## src/rtl/qpsk_pkg.sv

```systemverilog
// Shared QPSK definitions used by the demodulator and the frame synchroniser.
package qpsk_pkg;

  typedef logic [1:0] qpsk_sym_t;

  typedef enum logic [0:0] {
    HUNT    = 1'b0,
    PAYLOAD = 1'b1
  } sync_state_e;

  localparam int          DEFAULT_SYNC_SYMS = 8;
  localparam logic [15:0] DEFAULT_SYNC_WORD = 16'h1ACF;

  // Completes a payload byte from three earlier symbols plus the current one.
  function automatic logic [7:0] pack_byte(input logic [5:0] acc, input qpsk_sym_t sym);
    return {acc, sym};
  endfunction

endpackage

```

## src/rtl/qpsk_frame_sync_if.sv

```systemverilog
// Symbol input and byte output streams of the QPSK frame synchroniser.
interface qpsk_frame_sync_if;
  import qpsk_pkg::*;

  qpsk_sym_t  sym_in;
  logic       sym_valid;
  logic [7:0] byte_out;
  logic       byte_valid;
  logic       byte_ready;

  // master is the frame synchroniser; slave is the demodulator/byte-sink side
  modport master (
    input  sym_in, sym_valid, byte_ready,
    output byte_out, byte_valid
  );

  modport slave (
    output sym_in, sym_valid, byte_ready,
    input  byte_out, byte_valid
  );

endinterface

```

## src/rtl/qpsk_frame_sync_fifo.sv

```systemverilog
// Small synchronous FIFO with show-ahead read data and one-cycle write-to-read latency.
module sync_fifo #(
  parameter int WIDTH = 8,
  parameter int DEPTH = 4
) (
  input  logic                   clk,
  input  logic                   rst,
  input  logic                   wr_en,
  input  logic [WIDTH-1:0]       wr_data,
  input  logic                   rd_en,
  output logic [WIDTH-1:0]       rd_data,
  output logic                   full,
  output logic                   empty,
  output logic [$clog2(DEPTH):0] level
);

  localparam int AW = $clog2(DEPTH);

  logic [WIDTH-1:0] mem_q [DEPTH];
  logic [WIDTH-1:0] mem_d [DEPTH];
  logic [AW-1:0]    wr_ptr_q, wr_ptr_d;
  logic [AW-1:0]    rd_ptr_q, rd_ptr_d;
  logic [AW:0]      level_q, level_d;
  logic             do_wr, do_rd;

  assign full    = (level_q == (AW+1)'(DEPTH));
  assign empty   = (level_q == '0);
  assign level   = level_q;
  assign rd_data = mem_q[rd_ptr_q];

  // A read in the same cycle frees a slot, so a write into a full FIFO still lands.
  always_comb begin
    do_rd    = rd_en & ~empty;
    do_wr    = wr_en & (~full | do_rd);
    mem_d    = mem_q;
    wr_ptr_d = wr_ptr_q;
    rd_ptr_d = rd_ptr_q;
    level_d  = level_q;
    if (do_wr) begin
      mem_d[wr_ptr_q] = wr_data;
      wr_ptr_d        = wr_ptr_q + AW'(1);
    end
    if (do_rd) begin
      rd_ptr_d = rd_ptr_q + AW'(1);
    end
    case ({do_wr, do_rd})
      2'b10:   level_d = level_q + (AW+1)'(1);
      2'b01:   level_d = level_q - (AW+1)'(1);
      default: level_d = level_q;
    endcase
  end

  always_ff @(posedge clk) begin
    if (rst) begin
      for (int i = 0; i < DEPTH; i++) begin
        mem_q[i] <= '0;
      end
      wr_ptr_q <= '0;
      rd_ptr_q <= '0;
      level_q  <= '0;
    end else begin
      mem_q    <= mem_d;
      wr_ptr_q <= wr_ptr_d;
      rd_ptr_q <= rd_ptr_d;
      level_q  <= level_d;
    end
  end

endmodule

```

## src/rtl/qpsk_frame_sync.sv

```systemverilog
// Hunts for the sync word in the demodulated QPSK symbol stream, then packs the
// payload symbols into bytes and queues them for the byte sink.
module qpsk_frame_sync
  import qpsk_pkg::*;
#(
  parameter int                       SYNC_SYMS   = 8,
  parameter logic [2*SYNC_SYMS-1:0]   SYNC_WORD   = DEFAULT_SYNC_WORD,
  parameter int                       PAYLOAD_LEN = 4,
  parameter int                       FIFO_DEPTH  = 4
) (
  input  logic                        clk,
  input  logic                        rst,
  qpsk_frame_sync_if.master           bus,
  output logic                        locked,
  output logic                        frame_start,
  output logic                        frame_end,
  output logic                        overflow,
  output logic [$clog2(FIFO_DEPTH):0] fifo_level
);

  localparam int SW = 2 * SYNC_SYMS;
  localparam int BW = $clog2(PAYLOAD_LEN + 1);
  localparam logic [BW-1:0] LAST_BYTE  = BW'(PAYLOAD_LEN - 1);
  localparam logic [0:0]    ST_HUNT    = 1'(HUNT);
  localparam logic [0:0]    ST_PAYLOAD = 1'(PAYLOAD);

  logic [0:0]    state_q, state_d;
  logic [SW-1:0] sync_sr_q, sync_sr_d;
  logic [1:0]    sym_cnt_q, sym_cnt_d;
  logic [5:0]    acc_q, acc_d;
  logic [BW-1:0] byte_cnt_q, byte_cnt_d;
  logic          overflow_q, overflow_d;

  logic          push;
  logic [7:0]    push_data;
  logic          pop;
  logic          fifo_full;
  logic          fifo_empty;
  logic [7:0]    fifo_head;

  assign bus.byte_valid = ~fifo_empty;
  assign bus.byte_out   = fifo_head;
  assign pop            = ~fifo_empty & bus.byte_ready;
  assign locked         = (state_q == ST_PAYLOAD);
  assign overflow       = overflow_q;

  // Only valid symbols advance anything; the final symbol of a frame forces a
  // fresh hunt from a cleared shift register.
  always_comb begin
    state_d     = state_q;
    sync_sr_d   = sync_sr_q;
    sym_cnt_d   = sym_cnt_q;
    acc_d       = acc_q;
    byte_cnt_d  = byte_cnt_q;
    frame_start = 1'b0;
    frame_end   = 1'b0;
    push        = 1'b0;
    push_data   = '0;
    if (bus.sym_valid && !rst) begin
      if (state_q == ST_HUNT) begin
        sync_sr_d = {sync_sr_q[SW-3:0], bus.sym_in};
        if (sync_sr_d == SYNC_WORD) begin
          state_d     = ST_PAYLOAD;
          frame_start = 1'b1;
        end
      end else begin
        if (sym_cnt_q == 2'd3) begin
          push      = 1'b1;
          push_data = pack_byte(acc_q, bus.sym_in);
          acc_d     = '0;
          sym_cnt_d = '0;
          if (byte_cnt_q == LAST_BYTE) begin
            frame_end  = 1'b1;
            state_d    = ST_HUNT;
            sync_sr_d  = '0;
            byte_cnt_d = '0;
          end else begin
            byte_cnt_d = byte_cnt_q + BW'(1);
          end
        end else begin
          acc_d     = {acc_q[3:0], bus.sym_in};
          sym_cnt_d = sym_cnt_q + 2'd1;
        end
      end
    end
  end

  always_comb begin
    overflow_d = overflow_q | (push & fifo_full & ~pop);
  end

  always_ff @(posedge clk) begin
    if (rst) begin
      state_q    <= ST_HUNT;
      sync_sr_q  <= '0;
      sym_cnt_q  <= '0;
      acc_q      <= '0;
      byte_cnt_q <= '0;
      overflow_q <= 1'b0;
    end else begin
      state_q    <= state_d;
      sync_sr_q  <= sync_sr_d;
      sym_cnt_q  <= sym_cnt_d;
      acc_q      <= acc_d;
      byte_cnt_q <= byte_cnt_d;
      overflow_q <= overflow_d;
    end
  end

  sync_fifo #(
    .WIDTH (8),
    .DEPTH (FIFO_DEPTH)
  ) u_fifo (
    .clk     (clk),
    .rst     (rst),
    .wr_en   (push),
    .wr_data (push_data),
    .rd_en   (pop),
    .rd_data (fifo_head),
    .full    (fifo_full),
    .empty   (fifo_empty),
    .level   (fifo_level)
  );

endmodule
```

## src/flat_wrapper.sv

```systemverilog
// flat-port wrapper written by rule: the top's interface ports become plain ports
module qpsk_frame_sync_flat import qpsk_pkg::*;
#(
  parameter int                       SYNC_SYMS   = 8,
  parameter logic [2*SYNC_SYMS-1:0]   SYNC_WORD   = DEFAULT_SYNC_WORD,
  parameter int                       PAYLOAD_LEN = 4,
  parameter int                       FIFO_DEPTH  = 4
)
  (clk, rst, locked, frame_start, frame_end, overflow, fifo_level, bus_sym_in, bus_sym_valid, bus_byte_ready, bus_byte_out, bus_byte_valid);
  qpsk_frame_sync_if bus_i ();
  input  logic clk;
  input  logic rst;
  output logic locked;
  output logic frame_start;
  output logic frame_end;
  output logic overflow;
  output logic [$clog2(FIFO_DEPTH):0] fifo_level;
  input wire logic [$bits(bus_i.sym_in)-1:0] bus_sym_in;
  input wire logic [$bits(bus_i.sym_valid)-1:0] bus_sym_valid;
  input wire logic [$bits(bus_i.byte_ready)-1:0] bus_byte_ready;
  output wire logic [$bits(bus_i.byte_out)-1:0] bus_byte_out;
  output wire logic [$bits(bus_i.byte_valid)-1:0] bus_byte_valid;
  assign bus_i.sym_in = bus_sym_in;
  assign bus_i.sym_valid = bus_sym_valid;
  assign bus_i.byte_ready = bus_byte_ready;
  assign bus_byte_out = bus_i.byte_out;
  assign bus_byte_valid = bus_i.byte_valid;
  qpsk_frame_sync #(.SYNC_SYMS(SYNC_SYMS), .SYNC_WORD(SYNC_WORD), .PAYLOAD_LEN(PAYLOAD_LEN), .FIFO_DEPTH(FIFO_DEPTH)) u_core (.clk(clk), .rst(rst), .bus(bus_i), .locked(locked), .frame_start(frame_start), .frame_end(frame_end), .overflow(overflow), .fifo_level(fifo_level));
endmodule
```

## config.mk

```make
export PLATFORM = asap7
export DESIGN_NAME = qpsk_frame_sync_flat
export DESIGN_NICKNAME = d
export VERILOG_FILES = /design/src/rtl/qpsk_pkg.sv /design/src/rtl/qpsk_frame_sync_if.sv /design/src/rtl/qpsk_frame_sync_fifo.sv /design/src/rtl/qpsk_frame_sync.sv /design/src/flat_wrapper.sv
export SDC_FILE = /design/constraint.sdc
export NUM_CORES = 1
export LEC_CHECK = 0
export ABC_AREA = 1
export BUFFER_PORTS_ARGS = -buffer_cell BUFx2_ASAP7_75t_R
export CAP_MARGIN = 20
export CORE_AREA = 1.2 1.2 14.1 14.3
export CORNER = TC
export CTS_BUF_LIST = BUFx8_ASAP7_75t_R
export CTS_CLUSTER_SIZE = 20
export DETAILED_ROUTE_END_ITERATION = 7
export DIE_AREA = 0 0 15.3 15.5
export GPL_TIMING_DRIVEN = 0
export HOLD_SLACK_MARGIN = 12.0
export PLACE_DENSITY = 0.57
export SETUP_SLACK_MARGIN = 5.0
export SYNTH_ARGS = -nofsm -noshare
export SYNTH_HDL_FRONTEND = slang
export SYNTH_SLANG_ARGS = --single-unit
```

## constraint.sdc

```tcl
# times in ps, capacitances in fF
create_clock -name clk -period 350 [get_ports clk]
set_input_delay 17.5 -clock clk [delete_from_list [all_inputs] [get_ports clk]]
set_output_delay 17.5 -clock clk [all_outputs]
set_load 1 [all_outputs]
```

==> results of run 1 <==
sequential cells by signal, summed over array words and instances, names as in the netlist:
register                flops
u_core.sym_cnt_q            2
u_core.u_fifo.level         3
u_core.locked               1
u_core.byte_cnt_q           3
u_core.overflow             1
u_core.u_fifo.rd_ptr_q      2
u_core.sync_sr_q           14
u_core.u_fifo.wr_ptr_q      2
u_core.u_fifo.mem_q        32
u_core.acc_q                6
final cells by class:
type | count | area [um2]
Sequential cell | 66 | 19.2
Clock inverter | 3 | 0.160
Timing Repair Buffer | 25 | 1.82
Multi-Input combinational cell | 259 | 25.3
Clock buffer | 13 | 2.27
Tap cell | 94 | 2.74
Fill cell | 820 | 107
Inverter | 51 | 2.32
Buffer | 21 | 2.20
placed cells by master, fill, tap and decap left out, drive strengths merged:
master	n
AND2	11
AND3	36
AND4	3
AO21	35
AO32	5
AOI21	23
AOI211	1
BUF	59
DFFHQN	66
INV	54
NAND2	48
NAND3	2
NOR2	46
NOR3	3
OA21	36
OA211	2
OAI21	5
OR3	2
XNOR2	1
worst max-delay path, cell delays in order, from the launching register on:
cell	delay, ps
DFFHQNx1_ASAP7_75t_R	49
BUFx2_ASAP7_75t_R	33
INVx1_ASAP7_75t_R	31
BUFx2_ASAP7_75t_R	42
AO21x1_ASAP7_75t_R	28
AO21x1_ASAP7_75t_R	24
NAND2x1_ASAP7_75t_R	12
BUFx2_ASAP7_75t_R	20
layer usage:
| layer | vias up | global-route usage [%] | part of all wire [%] |
|---|---|---|---|
| M7 | - | 0 | 0 |
| M6 | 0 | 0 | 0 |
| M5 | 0 | 0.921 | 1.3 |
| M4 | 16 | 2.25 | 7.0 |
| M3 | 111 | 9.58 | 47 |
| M2 | 1702 | 11.5 | 44 |
| M1 | 1362 | - | - |
final timing paths:
check                                  from                     end  cells past startpoint
setup / recovery  u_core.u_fifo.rd_ptr_q[1]         bus_byte_out[6]                      7
hold / removal                bus_sym_in[1]         u_core.acc_q[1]                      3
setup reg to reg        u_core.sym_cnt_q[0]  u_core.u_fifo.mem_q[5]                      7
hold reg to reg        u_core.byte_cnt_q[2]    u_core.byte_cnt_q[2]                      2
stage by stage:
step / utilization [%] / setup slack, ps / hold slack, ps / area, um2 / cells
4_1_cts: 34.4 / 37.1 / 13.4 / 56.1 / 532
5_1_grt: 34.4 / 24.4 / 13.7 / 56.1 / 532
2_1_floorplan: - / 100 / 26.9 / 49.1 / 397
3_3_place_gp: 32.7 / 82.6 / 48.7 / 53.3 / 511
6_report: 34.4 / 39.8 / 14.8 / 56.1 / 532
3_5_place_dp: 32.7 / 81.4 / 49.4 / 53.3 / 511
power groups by stage:
stage                     Clock (mW)  Sequential (mW)  Combinational, mW
after floorplan                    0            0.252              0.104
after global placement             0            0.253              0.130
after detailed placement           0            0.253              0.131
after CTS                      0.212            0.246              0.132
after global routing           0.220            0.246              0.138
final                          0.208            0.246              0.130
kinds of logic (layout without fill, tap and decap cells):
family / Yosys count / count (layout) / synth area share [%]
compound gates: 107 / 107 / 22.4
xor+xnor: 1 / 1 / 0.327
buf+inv: 72 / 113 / 9.21
simple gates: 151 / 151 / 28.9
flops: 66 / 66 / 39.2
==> results.ini, run 1 <==
[floorplanning]
floorplan.initialDensity_pct = 30.1
floorplan.io_pins = 22
die_w_um = 15.3
core_um2 = 163
dieArea_um2 = 237
die_h_um = 15.5
core.rowCount = 47

[pwr]
ir_drop_v = 0.00261
p_per_area_nw_per_um2 = 10400
switchingPower_mw = 0.163
power.leakage_nw = 53.2
power_frac_clock_pct = 35.6
intPower_mw = 0.421
sw_frac_of_total_pct = 27.9
part_of_the_total_power_dissipated_in_sequential_elements_pct = 42.1
post-layout-total-power_mw = 0.584
combinationalPowerShare_pct = 22.3

[drt]
vias_per_cell = 6.00
dr.first_iter.drc_count = 48
wirelength_um = 930
wirelength_m2_um = 413
dr_wl_cell_um = 1.75
m4_wl_um = 65
detailedRoute.firstPassIterationCount = 3
drc = 0
antenna_violating_nets_post_route = 0
vias = 3191
detailroute.wirelength.m3_um = 438

[sta]
post-route-period-util_pct = 88.6
setup_viol_count_final = 0
final_period_minus_worst_setup_slack_ps = 310
tightestPinTransition_ps = 74.2
grt_setup_unrepaired = false
totalNegativeSetupSlack_ps = 0
clock_skew_ps = 2.85
timing.final.hold_violations = 0
max_slew_margin_pct = 76.8
maxSlewViolCount = 0
maxClockFrequency_mhz = 3220

[setup_path]
critPathArrivalTime_ps = 293
critical_path_required_ps = 333
r2r_slack_ps = 83
crit_path_end_kind = primary output
critPathLaunchType = flip-flop
setup.worst_path.class = flip-flop to primary output
critical_path_peak_fanout = 10

[place]
port_buffers = 20
gpl.final_weighted_congestion = 0.517
detailedPlacementHpwl_um = 676

[synth]
yosys_warnings = 1
post_synth_num_cell_types = 31
syn_nets = 403
yosysSeqAreaShare_pct = 39.2
synth_cell_area_um2 = 49.1
synth_ff_type = DFFHQNx1_ASAP7_75t_R
synth_cell_count_leaders = DFFHQNx1_ASAP7_75t_R (66), INVx1_ASAP7_75t_R (47), NAND2x1_ASAP7_75t_R (47), NOR2x1_ASAP7_75t_R (43)
synth_largest_area_cell = DFFHQNx1_ASAP7_75t_R
synth.top_cells.by_area = DFFHQNx1_ASAP7_75t_R (39%), NAND2x1_ASAP7_75t_R (8.4%), NOR2x1_ASAP7_75t_R (7.7%), OA21x2_ASAP7_75t_R (7.5%), AND3x1_ASAP7_75t_R (6.4%)
netlist_instances = 397
yosys_top_cell_area_share_pct = 39.2
syn_area_per_cell_um2 = 0.124
ff_latch_count_synth = 66
yosys.cell_count.top_type = DFFHQNx1_ASAP7_75t_R
synth_async_sr_flop_share_pct = 0

[run]
cap_violations = 0

[cts]
tritoncts = done
cts-hold-fix-buffers = 5
clock_latency_ps = 53
register_clock_pin_slew_on_the_reported_worst_setup_and_hold_paths_ps = 15
setup_fix_buffers_added_after_clock_tree_synthesis = 0
cts_num_sinks = 66
clock_tree.htree_level_count = 3
postCtsResizedCells = 0
cts_max_path_buffers = 2
cts_buffers = 9
cts.root.buffer_cell = BUFx8_ASAP7_75t_R

[global_route]
vias_in_the_first_global_route = 3088
grt_start_max_net_pins = 11
gr-total-overflow = 0
grt_pass1_wl_um = 1490
grt_resource_usage_total_pct = 4.97

[cells_and_area]
nets = 439
synthToLayoutAreaGrowth_pct = 14.3
diodes = 0
final_layout_size_suffix_gt1_share_pct = 27.4

[hold_path]
worst_hold_path_type = input pin to flip-flop

[outcome]
result_of_the_run = complete, no violations

No activity file was read; power rests on OpenSTA's default activity.
==> run 2, diff against run 1 <==
--- a/config.mk
+++ b/config.mk
@@ -5,7 +5,7 @@
 export SDC_FILE = /design/constraint.sdc
 export NUM_CORES = 1
 export LEC_CHECK = 0
-export ABC_AREA = 1
+export ABC_AREA = 0
 export BUFFER_PORTS_ARGS = -buffer_cell BUFx2_ASAP7_75t_R
 export CAP_MARGIN = 20
 export CORE_AREA = 1.2 1.2 14.1 14.3
==> run 2 against run 1 <==
Against the previous run: first-iteration DRC count up 130%; sequential share of layout area up 0.50 points; register-to-register slack worse by 8 ps; combinational power shrank 88%; utilization is 0.49 points lower; area after synthesis is 0.95% lower; total power is 25% lower; via count is 8.6% higher; die area unchanged; critical path type unchanged; largest cell class unchanged; highest routed layer unchanged.
==> results.ini, run 2 <==
[sta]
post-route-period-util_pct = 91.7  ; +3.1 points
tightestPinTransition_ps = 78.7  ; +4.53 ps
timing.final.hold_violations = 0  ; unchanged
clock_skew_ps = 3.29  ; +0.435 ps
maxSlewViolCount = 0  ; unchanged
final_period_minus_worst_setup_slack_ps = 321  ; +10.7 ps
totalNegativeSetupSlack_ps = 0  ; unchanged
setup_viol_count_final = 0  ; unchanged
grt_setup_unrepaired = false
maxClockFrequency_mhz = 3120  ; -3.3%
max_slew_margin_pct = 75.4  ; -1.4 points

[pwr]
p_per_area_nw_per_um2 = 7930  ; -24%
power.leakage_nw = 51.2  ; -3.8%
ir_drop_v = 0.00196  ; -25%

[synth]
syn_nets = 374  ; -7.2%
yosys_warnings = 1  ; unchanged
synth_ff_type = DFFHQNx1_ASAP7_75t_R
ff_latch_count_synth = 66  ; unchanged
post_synth_num_cell_types = 30  ; -3.2%
synth_cell_count_leaders = DFFHQNx1_ASAP7_75t_R (66), INVx1_ASAP7_75t_R (37), BUFx2_ASAP7_75t_R (26), OR3x1_ASAP7_75t_R (26), AND3x1_ASAP7_75t_R (24)
synth.top_cells.by_area = DFFHQNx1_ASAP7_75t_R (40%), AOI211x1_ASAP7_75t_R (7.9%), OA211x2_ASAP7_75t_R (5.5%), OR3x1_ASAP7_75t_R (4.7%), AND3x1_ASAP7_75t_R (4.3%)
synth_cell_area_um2 = 48.6  ; -0.95%
netlist_instances = 368  ; -7.3%
synth_largest_area_cell = DFFHQNx1_ASAP7_75t_R
yosys.cell_count.top_type = DFFHQNx1_ASAP7_75t_R
yosysSeqAreaShare_pct = 39.6  ; +0.38 points
syn_area_per_cell_um2 = 0.132  ; +6.9%
synth_async_sr_flop_share_pct = 0  ; unchanged
yosys_top_cell_area_share_pct = 39.6  ; +0.38 points

[drt]
vias_per_cell = 6.91  ; +15%
dr_wl_cell_um = 2.04  ; +17%
vias = 3464  ; +8.6%
wirelength_um = 1020  ; +9.8%
drc = 0  ; unchanged
detailedRoute.firstPassIterationCount = 4  ; +1
antenna_violating_nets_post_route = 0  ; unchanged
dr.first_iter.drc_count = 108  ; +130%

[cts]
cts_max_path_buffers = 2  ; unchanged
postCtsResizedCells = 0  ; unchanged
cts_num_sinks = 66  ; unchanged
cts_buffers = 9  ; unchanged
tritoncts = done
cts.root.buffer_cell = BUFx8_ASAP7_75t_R
clock_tree.htree_level_count = 3  ; unchanged
clock_latency_ps = 54  ; about the same
register_clock_pin_slew_on_the_reported_worst_setup_and_hold_paths_ps = 16  ; about the same

[hold_path]
worst_hold_path_type = input pin to flip-flop

[floorplanning]
die_w_um = 15.3  ; unchanged
floorplan.io_pins = 22  ; unchanged
core_um2 = 163  ; unchanged
dieArea_um2 = 237  ; unchanged
floorplan.initialDensity_pct = 29.8  ; -0.29 points
die_h_um = 15.5  ; unchanged
core.rowCount = 47  ; unchanged

[global_route]
vias_in_the_first_global_route = 3156  ; +2.2%
gr-total-overflow = 0  ; unchanged
grt_resource_usage_total_pct = 5.42  ; +0.45 points
grt_start_max_net_pins = 13  ; +2
grt_pass1_wl_um = 1630  ; +9.7%

[cells_and_area]
diodes = 0  ; unchanged
largest_register_ffs = 32  ; unchanged
most-common-layout-cells = DFFHQNx1_ASAP7_75t_R (66), BUFx2_ASAP7_75t_R (49), INVx1_ASAP7_75t_R (37), OR3x1_ASAP7_75t_R (26), AND3x1_ASAP7_75t_R (24)
synthToLayoutAreaGrowth_pct = 13.7
nets = 408  ; -7.1%
final_layout_size_suffix_gt1_share_pct = 29.0  ; +1.6 points
max_flop_register = u_core.u_fifo.mem_q
final_common_cell = DFFHQNx1_ASAP7_75t_R
final-instance-count-excl-fill = 501  ; -5.8%
reg.largest.list = u_core.u_fifo.mem_q x32, u_core.sync_sr_q x14, u_core.acc_q x6

[setup_path]
crit_path_end_kind = primary output
critical_path_required_ps = 333  ; about the same
critical_path_peak_fanout = 10  ; unchanged
critPathArrivalTime_ps = 303  ; +11 ps
critPathLaunchType = flip-flop
setup.worst_path.class = flip-flop to primary output

[outcome]
result_of_the_run = complete, no violations

[run]
cap_violations = 0  ; unchanged

[place]
placedCellCount = 481  ; -5.9%
detailedPlacementHpwl_um = 735  ; +8.8%
port_buffers = 19  ; -5.0%
gpl.final_weighted_congestion = 0.534  ; +3.3%

-- run 2: metrics by stage --
step / hold slack, ps / instance area, um2 / util (%) / power [mW] / setup slack [ps]
final: 18.8 / 55.3 / 33.9 / 0.439 / 29.1
after global routing: 16.9 / 55.3 / 33.9 / 0.449 / 16.6
after CTS: 16.3 / 55.3 / 33.9 / 0.441 / 26.5
after detailed placement: 58.9 / 52.8 / 32.3 / 0.247 / 73.6
after global placement: 58.5 / 52.8 / 32.3 / 0.248 / 75.3
after floorplan: 26.2 / 48.6 / - / 0.244 / 93.4
-- run 2: metal layers --
metal	GRT usage [%]	wire length (um)	part of all wire, %
M2	13.3	448	44
M3	9.95	482	47
M4	1.93	75	7.3
M5	1.33	15	1.5
M6	0	0	0
M7	0	0	0
-- run 2: logic make-up (layout without fill, tap and decap cells) --
| family | count (synthesis) | after routing | synth area share [%] |
|---|---|---|---|
| simple gates | 130 | 130 | 25.3 |
| buf+inv | 74 | 113 | 9.24 |
| flops | 66 | 66 | 39.6 |
| xor+xnor | 4 | 4 | 1.32 |
| compound gates | 94 | 94 | 24.6 |
-- run 2: worst paths after layout --
check	from	endpoint	slack [ps]	depth (start not counted)
worst max-delay path	u_core.sym_cnt_q[0]	frame_end	29	6
worst min-delay path	rst	u_core.sync_sr_q[0]	19	4
worst max register to register	u_core.sym_cnt_q[0]	u_core.u_fifo.mem_q[2]	75	6
worst min register to register	u_core.u_fifo.mem_q[6]	u_core.u_fifo.mem_q[6]	60	1
-- run 2: critical path: stages (launching register included) --
cell and delay (ps):
DFFHQNx1_ASAP7_75t_R 66, NOR2x1_ASAP7_75t_R 29, AND4x1_ASAP7_75t_R 34, BUFx3_ASAP7_75t_R 30, BUFx2_ASAP7_75t_R 39, AND3x1_ASAP7_75t_R 31
BUFx2_ASAP7_75t_R 20
-- run 2: power breakdown --
| group | leakage [nW] | internal (mW) | total (mW) | switching (mW) |
|---|---|---|---|---|
| Clock | 2.95 | 0.104 | 0.198 | 0.0932 |
| Sequential | 14.4 | 0.224 | 0.225 | 0.000409 |
| Combinational | 33.8 | 0.00473 | 0.0159 | 0.0112 |
-- run 2: final cells by class --
type	instances	area, um2
buffer	35	2.74
sequential	66	19.2
tap	94	2.74
multi-input combinational	228	24.9
clock buffer	10	1.75
fill	738	108
inverter	39	1.75
clock inverter	6	0.496
timing repair buffer	23	1.68
-- run 2: timing repair --
action | CTS | global route
endpoints found under the hold margin | 6 | 0
hold buffers | 4 | 0
setup buffers | 0 | 0
